File: config.mk
export PLATFORM = asap7
export DESIGN_NAME = coder_8to3
export DESIGN_NICKNAME = d
export VERILOG_FILES = /design/src/rtl/coder_8to3.sv
export SDC_FILE = /design/constraint.sdc
export NUM_CORES = 1
export LEC_CHECK = 0
export BUFFER_PORTS_ARGS = -buffer_cell BUFx2_ASAP7_75t_R
export CAP_MARGIN = 20
export CELL_PAD_IN_SITES_DETAIL_PLACEMENT = 0
export CELL_PAD_IN_SITES_GLOBAL_PLACEMENT = 1
export CORE_AREA = 1 1 5.1 5.3
export CORNER = TC
export CTS_CLUSTER_DIAMETER = 40
export DETAILED_ROUTE_END_ITERATION = 8
export DIE_AREA = 0 0 6.1 6.3
export GPL_TIMING_DRIVEN = 0
export PLACE_DENSITY = 0.69
export SLEW_MARGIN = 20
export SYNTH_ARGS = -nofsm -noshare
export SYNTH_HDL_FRONTEND = slang
export SYNTH_SLANG_ARGS = --single-unit
export TNS_END_PERCENT = 10
File: constraint.sdc
# times in ps, capacitances in fF
create_clock -name clk -period 129 [get_ports clk]
set_clock_uncertainty 15 [all_clocks]
set_input_delay 6.45 -clock clk [delete_from_list [all_inputs] [get_ports clk]]
set_output_delay 6.45 -clock clk [all_outputs]
set_load 1 [all_outputs]
File: src/rtl/coder_8to3.sv
// Registered priority encoder: one-hot/multi-hot vector to binary index.
// Also flags whether any line is set and whether more than one line is set.
module coder_8to3 #(
    parameter int WIDTH        = 8,
    parameter int OUT_W        = 3,
    parameter bit MSB_PRIORITY = 1'b1
) (
    input  logic             clk,
    input  logic             rst_n,
    input  logic [WIDTH-1:0] X,
    output logic [OUT_W-1:0] Y,
    output logic             valid,
    output logic             multi
);

    logic [OUT_W-1:0] y_d,     y_q;
    logic             valid_d, valid_q;
    logic             multi_d, multi_q;
    logic             seen;

    // Priority-select the winning index; the last match in scan order wins.
    always_comb begin
        y_d = '0;
        if (MSB_PRIORITY) begin
            for (int i = 0; i < WIDTH; i++) begin
                if (X[i]) y_d = OUT_W'(i);
            end
        end else begin
            for (int i = WIDTH - 1; i >= 0; i--) begin
                if (X[i]) y_d = OUT_W'(i);
            end
        end
    end

    // Any-set and two-or-more-set flags from an OR chain, no adder.
    always_comb begin
        seen    = 1'b0;
        multi_d = 1'b0;
        for (int i = 0; i < WIDTH; i++) begin
            multi_d = multi_d | (seen & X[i]);
            seen    = seen | X[i];
        end
        valid_d = seen;
    end

    // Output register, cleared asynchronously by reset.
    always_ff @(posedge clk or negedge rst_n) begin
        if (!rst_n) begin
            y_q     <= '0;
            valid_q <= 1'b0;
            multi_q <= 1'b0;
        end else begin
            y_q     <= y_d;
            valid_q <= valid_d;
            multi_q <= multi_d;
        end
    end

    assign Y     = y_q;
    assign valid = valid_q;
    assign multi = multi_q;

endmodule

==> metrics.log, run 1 <==
INFO  metric hold_depth = 3
INFO  metric report.final.hold_viol_count = 0
INFO  metric die-area = 38.4 µm²
INFO  metric power = 117 µW
INFO  metric floorplan.die.height = 6.30 µm
INFO  metric max-cap-violations = 0
INFO  metric area_growth_syn_to_layout = 78.7%
INFO  metric synth-seq-cells = 5
INFO  metric drt-total-wl = 83 µm
INFO  metric fp.dieW = 6.10 µm
INFO  metric cts.sinks = 5
INFO  metric worst_vdd_ir = 3.02 mV
INFO  metric violations = negative setup slack
INFO  metric final.hold.worst_slack = 5.90 ps
INFO  metric critical_path.cell_chain = INVx1 -> BUFx3
INFO  metric setup.worst_path.class = register to primary output
INFO  metric crit_share_post_route = 1.08
INFO  metric holdPathEnd = multi
INFO  metric cts.root.buffer_cell = BUFx2_ASAP7_75t_R
INFO  metric finalCriticalPeriod = 139 ps
INFO  metric synthesis.instances = 33
INFO  metric buffer_ports.inserted = 14
INFO  metric critPathLaunchType = register
INFO  metric crit_path_max_fanout = 1
INFO  metric row_count = 15
INFO  metric total_number_of_vias = 373
INFO  metric gpl.final_weighted_congestion = 0.467
INFO  metric max_stage_delay = 54 ps
INFO  metric number_of_global_route_vias_before_repair = 420
INFO  metric status = complete, but fails checks
INFO  metric drt-wirelength-per-cell = 0.865 µm
INFO  metric yosys.cell_types.count = 12
INFO  metric drt-pass1-iter-count = 1
INFO  metric final_critical_path_setup_slack = -10.2 ps
INFO  metric globalRouteTotalUtil = 0.0331
INFO  metric synthesis.area_per_instance = 0.125 µm²
INFO  metric fp.coreArea = 16.4 µm²
INFO  metric finish.net_count = 77
INFO  metric synth-seq-area-share = 0.461
INFO  metric synth_top_cells_by_count = INVx1_ASAP7_75t_R, DFFASRHQNx1_ASAP7_75t_R, OR3x1_ASAP7_75t_R
INFO  metric cts.clk_slew.worst_paths = 11 ps
INFO  metric transition_time_at_the_pin_with_the_least_slew_margin = 22.9 ps
INFO  metric timing.critical_path.required = 108 ps
INFO  metric grt-ovfl-total = 0
INFO  metric yosysTopAreaCell = DFFASRHQNx1_ASAP7_75t_R
INFO  metric seq_area = 1.90 µm²
INFO  metric cts_made_buffers = 3
INFO  metric cp_arrival = 118 ps
INFO  metric synthFlopType = DFFASRHQNx1_ASAP7_75t_R
INFO  metric report.final.slew_viol_count = 0
INFO  metric fillerInstances = 112
INFO  metric cp-end-kind = primary output
INFO  metric multiInputGateArea = 1.74 µm²
INFO  metric drt.antenna.violating_nets = 0
INFO  metric initial_core_util = 0.251
INFO  metric rsz0062_at_grt = true
INFO  metric hold_path_class = primary input to register
INFO  metric power_density = 15900 nW/µm²
INFO  metric pin_count = 15
INFO  metric timing.final.setup_violations = 5
INFO  metric final_area = 7.35 µm²
INFO  metric drc = 0
INFO  metric synth.top_cell.area_share = 0.461
INFO  metric cts_post_setup_buffers_inserted = 0
INFO  metric share_of_final_layout_standard_cells_stronger_than_drive_strength_1 = 0.515
INFO  metric route.detailed.vias_per_inst = 3.89
INFO  metric synth.most_common_cell = INVx1_ASAP7_75t_R
INFO  metric syn_std_cell_area = 4.11 µm²
INFO  metric dr.first_iter.drc_count = 0
INFO  metric timing.fmax = 7190 MHz
INFO  metric finalSetupTns = -50.0 ps
INFO  metric htree_levels = 1
INFO  metric ys.warnings.count = 1
INFO  metric grt_pass1_wl = 158 µm
INFO  metric leakagePower = 0.00531 µW
INFO  metric relSlewSlack = 0.928
INFO  metric synth_area_leaders = DFFASRHQNx1_ASAP7_75t_R, INVx1_ASAP7_75t_R, OR3x1_ASAP7_75t_R, AO21x1_ASAP7_75t_R, AOI211x1_ASAP7_75t_R
INFO  metric place.detailed.hpwl = 67.3 µm
INFO  metric cts_tree = built
INFO  metric critical-path-slowest-cell = DFFASRHQNx1_ASAP7_75t_R
INFO  metric async_flop_share = 1.00
INFO  metric grt_start_max_net_pins = 7
INFO  metric count_of_antenna_diodes_in_the_layout = 0
INFO  metric hold_path.startpoint = X[1]
INFO  metric dpl-instance-area = 6.18 µm²
INFO  metric maximum_count_of_clock_buffers_along_a_single_path = 2
[per-stage QoR]
stage          setup slack [ps]  instances  utilization
6_report                  -10.2         96        0.448
5_1_grt                   -16.5         96        0.448
4_1_cts                   -11.1         96        0.448
3_5_place_dp              -34.3         81        0.377
3_3_place_gp              -34.5         81        0.377
2_1_floorplan             -7.37         37            -
[worst max path at each step]
stage / start / endpoint / cells after the start
floorplan: X[1] / multi / 3
global placement: X[5] / multi / 4
detailed placement: X[1] / multi / 4
CTS: valid / valid / 2
global route: valid / valid / 2
finish: valid / valid / 2
[critical path, delay by kind of cell (launching register included)]
kind / cells / cell delay, ps
flops: 1 / 54
buf+inv: 2 / 29
[what timing repair did]
item	4_1_cts	5_1_grt
endpoints found under the hold margin	9	0
hold buffers	11	0
gates cloned	0	0
resized for setup	5	0
pin swaps	0	0
endpoints found under the setup margin	5	5
[layout make-up]
cell class / count / share of cell area
flip-flops and latches: 5 / 0.258
repair buffers: 25 / 0.258
multi-input cells: 17 / 0.236
well taps: 30 / 0.119
inverters: 10 / 0.0595
clock buffers: 4 / 0.0397
tie cells: 5 / 0.0298
[metal layers]
layer | vias up | track usage | wire, µm
M4 | 3 | 0.0275 | 16
M2 | 183 | 0.0517 | 25
M7 | - | 0 | 0
M3 | 17 | 0.0578 | 38
M5 | 0 | 0.0294 | 4
M1 | 170 | - | -
M6 | 0 | 0 | 0
[power by group]
group | switching, µW | internal, µW
Combinational | 11.9 | 14.8
Sequential | 0.418 | 41.5
Clock | 17.5 | 31.0
[registers in the layout, summed over array words and instances, names as in the netlist]
register / count
multi: 1
valid: 1
Y: 3
[kinds of logic (layout without fill, tap and decap cells)]
group           count (synthesis)  count (layout)  share of synthesized area
fa+ha+maj                       1               1                     0.0319
compound gates                  7               7                      0.184
other cells                     1               5                     0.0106
buf+inv                        10              39                      0.106
flops                           5               5                      0.461
simple gates                    9               9                      0.206
[placed cells by master, fill, tap and decap left out, drive strengths merged]
master | synthesis | routed
BUF | 0 | 29
INV | 10 | 10
DFFASRHQN | 5 | 5
TIEHI | 1 | 5
OR3 | 5 | 5
AO21 | 4 | 4
OR2 | 2 | 2
OA211 | 1 | 1
OR5 | 1 | 1
AOI211 | 1 | 1
MAJ | 1 | 1
AO32 | 1 | 1
OR4 | 1 | 1
Power figures use the tool's default switching activity.
==> run 2, diff against run 1 <==
--- a/config.mk
+++ b/config.mk
@@ -15,7 +15,7 @@
 export DETAILED_ROUTE_END_ITERATION = 8
 export DIE_AREA = 0 0 6.1 6.3
 export GPL_TIMING_DRIVEN = 0
-export PLACE_DENSITY = 0.69
+export PLACE_DENSITY_LB_ADDON = 0.1
 export SLEW_MARGIN = 20
 export SYNTH_ARGS = -nofsm -noshare
 export SYNTH_HDL_FRONTEND = slang
==> metrics.log, run 2 (same netlist as run 1, synthesis figures left out) <==
INFO  metric transition_time_at_the_pin_with_the_least_slew_margin = 23.0 ps
INFO  metric leakagePower = 0.00531 µW
INFO  metric fp.dieW = 6.10 µm
INFO  metric cts.root.buffer_cell = BUFx2_ASAP7_75t_R
INFO  metric htree_levels = 1
INFO  metric worst_vdd_ir = 3.12 mV
INFO  metric cp-end-kind = primary output
INFO  metric crit_share_post_route = 1.08
INFO  metric cts_post_setup_buffers_inserted = 0
INFO  metric cts.clk_slew.worst_paths = 11 ps
INFO  metric gpl.final_weighted_congestion = 0.479
INFO  metric cp_arrival = 118 ps
INFO  metric drt-wirelength-per-cell = 0.896 µm
INFO  metric initial_core_util = 0.251
INFO  metric drc = 0
INFO  metric number_of_global_route_vias_before_repair = 425
INFO  metric hold_depth = 3
INFO  metric route.detailed.vias_per_inst = 4.19
INFO  metric rsz0062_at_grt = true
INFO  metric drt-total-wl = 86 µm
INFO  metric final_critical_path_setup_slack = -10.3 ps
INFO  metric power = 117 µW
INFO  metric cts_tree = built
INFO  metric fillerInstances = 110
INFO  metric count_of_antenna_diodes_in_the_layout = 0
INFO  metric groute.layer.m2.usage = 0.0507
INFO  metric grt_util_m3 = 0.0610
INFO  metric timing.final.setup_violations = 5
INFO  metric timing.critical_path.required = 108 ps
INFO  metric drt.antenna.violating_nets = 0
INFO  metric violations = negative setup slack
INFO  metric power_density = 15900 nW/µm²
INFO  metric share_of_final_layout_standard_cells_stronger_than_drive_strength_1 = 0.515
INFO  metric final.hold.worst_slack = 6.42 ps
INFO  metric dr.first_iter.drc_count = 0
INFO  metric layout_common_cells = BUFx2_ASAP7_75t_R, INVx1_ASAP7_75t_R
INFO  metric maximum_count_of_clock_buffers_along_a_single_path = 2
INFO  metric critPathLaunchType = register
INFO  metric report.final.hold_viol_count = 0
INFO  metric largest_reg_flops = 3
INFO  metric area_growth_syn_to_layout = 78.7%
INFO  metric dp.cells = 81
INFO  metric buffer_ports.inserted = 14
INFO  metric grt.busiest_layer = M3
INFO  metric status = complete, but fails checks
INFO  metric finalCriticalPeriod = 139 ps
INFO  metric die-area = 38.4 µm²
INFO  metric final_cell_count_no_fill = 96
INFO  metric place.detailed.hpwl = 69.9 µm
INFO  metric drt-pass1-iter-count = 1
INFO  metric total_number_of_vias = 402
INFO  metric relSlewSlack = 0.928
INFO  metric crit_path_max_fanout = 1
INFO  metric timing.fmax = 7180 MHz
INFO  metric setup.worst_path.class = register to primary output
INFO  metric hold_path_class = primary input to register
INFO  metric postLayoutCoreUtil = 0.448
INFO  metric finalSetupTns = -50.8 ps
INFO  metric grt-ovfl-total = 0
INFO  metric row_count = 15
INFO  metric globalRouteTotalUtil = 0.0333
INFO  metric max-cap-violations = 0
INFO  metric pin_count = 15
INFO  metric finish.net_count = 77
INFO  metric cts_made_buffers = 3
INFO  metric floorplan.die.height = 6.30 µm
INFO  metric cts.sinks = 5
INFO  metric m4_usage = 0.0218
INFO  metric grt_pass1_wl = 158 µm
INFO  metric fp.coreArea = 16.4 µm²
INFO  metric hold_path.startpoint = X[1]
INFO  metric layout.cells.most_common = BUFx2_ASAP7_75t_R
INFO  metric grt_start_max_net_pins = 7
INFO  metric report.final.slew_viol_count = 0
INFO  metric holdPathEnd = multi
run 2: final cells by class:
type / count / area, µm² / area share
clock buffers: 4 / 0.292 / 0.0397
well taps: 30 / 0.875 / 0.119
inverters: 10 / 0.437 / 0.0595
tie cells: 5 / 0.219 / 0.0298
repair buffers: 25 / 1.90 / 0.258
flip-flops and latches: 5 / 1.90 / 0.258
multi-input cells: 17 / 1.74 / 0.236
run 2: worst max path at each step:
stage	start	slack (ps)	endpoint	cells past startpoint
5_1_grt	Y[0]	-16	Y[0]	2
4_1_cts	Y[2]	-12	Y[2]	2
3_3_place_gp	X[1]	-32	multi	4
3_5_place_dp	X[1]	-33	multi	4
2_1_floorplan	X[1]	-7	multi	3
6_report	Y[0]	-10	Y[0]	2
run 2: layer usage:
metal  up-vias  routed length [µm]
M7           -                   0
M6           0                   0
M5           0                   5
M4           6                  14
M3          20                  41
M2         206                  25
M1         170                   -
run 2: timing repair:
action                                  4_1_cts  5_1_grt
hold buffers                                 11        0
gates resized for setup                       5        0
endpoints found under the hold margin         9        0
endpoints found under the setup margin        5        5
run 2: through the flow:
step | area (µm²) | setup WS [ps]
finish | 7.35 | -10.3
global route | 7.35 | -16.0
CTS | 7.35 | -11.6
detailed placement | 6.18 | -32.8
global placement | 6.18 | -32.4
floorplan | 4.29 | -7.37
run 2: worst max-delay path, stage by stage (launching register included):
cell                     delay [ps]
DFFASRHQNx1_ASAP7_75t_R          54
INVx1_ASAP7_75t_R                11
BUFx3_ASAP7_75t_R                17
run 2: power breakdown:
group / internal (µW) / leakage, µW / switching, µW / total, µW
clock network: 30.9 / 0.000273 / 17.4 / 48.4
logic: 14.8 / 0.00403 / 12.0 / 26.9
registers: 41.5 / 0.00101 / 0.423 / 41.9
==> run 3, diff against run 2 <==
--- a/config.mk
+++ b/config.mk
@@ -14,8 +14,10 @@
 export CTS_CLUSTER_DIAMETER = 40
 export DETAILED_ROUTE_END_ITERATION = 8
 export DIE_AREA = 0 0 6.1 6.3
+export GPL_ROUTABILITY_DRIVEN = 0
 export GPL_TIMING_DRIVEN = 0
 export PLACE_DENSITY_LB_ADDON = 0.1
+export SETUP_SLACK_MARGIN = 50.0
 export SLEW_MARGIN = 20
 export SYNTH_ARGS = -nofsm -noshare
 export SYNTH_HDL_FRONTEND = slang
==> metrics.log, run 3 (same netlist as run 1, synthesis figures left out) <==
INFO  metric worst_vdd_ir = 3.51 mV
INFO  metric largest_reg_flops = 3
INFO  metric final.hold.worst_slack = -9.04 ps
INFO  metric finalSetupTns = -50.0 ps
INFO  metric drc = 0
INFO  metric cp-end-kind = primary output
INFO  metric leakagePower = 0.00692 µW
INFO  metric number_of_global_route_vias_before_repair = 449
INFO  metric row_count = 15
INFO  metric fp.dieW = 6.10 µm
INFO  metric cts.sinks = 5
INFO  metric grt.busiest_layer = M3
INFO  metric max-cap-violations = 0
INFO  metric pin_count = 15
INFO  metric cts.root.buffer_cell = BUFx2_ASAP7_75t_R
INFO  metric floorplan.die.height = 6.30 µm
INFO  metric layout_common_cells = BUFx2_ASAP7_75t_R, INVx1_ASAP7_75t_R, BUFx6f_ASAP7_75t_R, BUFx3_ASAP7_75t_R
INFO  metric fp.coreArea = 16.4 µm²
INFO  metric buffer_ports.inserted = 14
INFO  metric cts_made_buffers = 3
INFO  metric initial_core_util = 0.251
INFO  metric grt_pass1_wl = 164 µm
INFO  metric total_number_of_vias = 388
INFO  metric finish.net_count = 76
INFO  metric relSlewSlack = 0.927
INFO  metric drt.antenna.violating_nets = 0
INFO  metric drt-pass1-iter-count = 2
INFO  metric place.detailed.hpwl = 69.9 µm
INFO  metric cts_tree = built
INFO  metric dr.first_iter.drc_count = 7
INFO  metric hold_path_class = primary input to register
INFO  metric report.final.hold_viol_count = 1
INFO  metric drt-total-wl = 92 µm
INFO  metric cts.clk_slew.worst_paths = 11 ps
INFO  metric maximum_count_of_clock_buffers_along_a_single_path = 2
INFO  metric rsz0062_at_grt = true
INFO  metric hold_path.startpoint = X[4]
INFO  metric groute.layer.m2.usage = 0.0517
INFO  metric count_of_antenna_diodes_in_the_layout = 0
INFO  metric timing.fmax = 7180 MHz
INFO  metric transition_time_at_the_pin_with_the_least_slew_margin = 23.4 ps
INFO  metric dp.cells = 81
INFO  metric m4_usage = 0.0218
INFO  metric drt-wirelength-per-cell = 0.968 µm
INFO  metric critPathLaunchType = register
INFO  metric cp_arrival = 118 ps
INFO  metric holdPathEnd = Y[2]
INFO  metric crit_path_max_fanout = 1
INFO  metric layout.cells.most_common = BUFx2_ASAP7_75t_R
INFO  metric report.final.slew_viol_count = 0
INFO  metric route.detailed.vias_per_inst = 4.08
INFO  metric final_critical_path_setup_slack = -10.2 ps
INFO  metric area_growth_syn_to_layout = 100%
INFO  metric die-area = 38.4 µm²
INFO  metric final_cell_count_no_fill = 95
INFO  metric grt_util_m3 = 0.0667
INFO  metric violations = negative hold slack, negative setup slack
INFO  metric crit_share_post_route = 1.08
INFO  metric timing.final.setup_violations = 5
INFO  metric globalRouteTotalUtil = 0.0349
INFO  metric status = complete, but fails checks
INFO  metric grt_start_max_net_pins = 6
INFO  metric grt-ovfl-total = 0
INFO  metric power = 126 µW
INFO  metric share_of_final_layout_standard_cells_stronger_than_drive_strength_1 = 0.554
INFO  metric setup.worst_path.class = register to primary output
INFO  metric timing.critical_path.required = 108 ps
INFO  metric htree_levels = 1
INFO  metric hold_depth = 2
INFO  metric finalCriticalPeriod = 139 ps
INFO  metric power_density = 15300 nW/µm²
-- run 3: cell types whose count changed in the layout (fill, tap and decap cells not counted), sizes merged --
cell	delta
BUF	-1
-- run 3: how the worst max path moves through the flow --
stage,from,endpoint,slack (ps),cells after the start
5_1_grt,Y[0],Y[0],-16,2
2_1_floorplan,X[1],multi,-7,3
3_3_place_gp,X[1],multi,-32,4
4_1_cts,Y[2],Y[2],-12,2
6_report,Y[2],Y[2],-10,2
3_5_place_dp,X[1],multi,-33,4
-- run 3: worst max-delay path, stage by stage (launching register included) --
cell and delay, ps:
DFFASRHQNx1_ASAP7_75t_R 54, INVx1_ASAP7_75t_R 11, BUFx3_ASAP7_75t_R 17
-- run 3: what timing repair did --
| item | CTS | global route |
|---|---|---|
| hold endpoints to repair | 10 | 4 |
| gates cloned | 0 | 0 |
| pin swaps | 8 | 8 |
| endpoints found under the setup margin | 9 | 9 |
| resized for setup | 25 | 13 |
| setup buffers | 0 | 0 |
| hold buffers | 9 | 1 |
-- run 3: area by class of cell --
| cell class | instances | area [µm²] |
|---|---|---|
| multi-input cells | 17 | 1.74 |
| flip-flops and latches | 5 | 1.90 |
| tie cells | 5 | 0.219 |
| inverters | 10 | 0.481 |
| clock buffers | 4 | 0.292 |
| well taps | 30 | 0.875 |
| fillers | 102 | 8.16 |
| repair buffers | 24 | 2.74 |
-- run 3: stage by stage --
stage	utilization	cell area, µm²	hold slack, ps	worst slack, ps
floorplan	-	4.29	-29.7	-7.37
global placement	0.377	6.18	-12.8	-32.4
detailed placement	0.377	6.18	-12.6	-32.8
CTS	0.472	7.74	-11.0	-11.6
global route	0.502	8.24	-10.8	-16.1
finish	0.502	8.24	-9.04	-10.2
-- run 3: power breakdown --
group	internal [µW]	leakage, µW	switching, µW
Combinational	22.9	0.00564	12.8
Clock	30.9	0.000273	17.3
Sequential	41.5	0.00101	0.423
Total	95.3	0.00692	30.5
-- run 3: layer usage --
metal,part of all wire,wire length (µm)
M2,0.25,23
M3,0.55,51
M4,0.15,14
M5,0.033,3
M6,0,0
M7,0,0
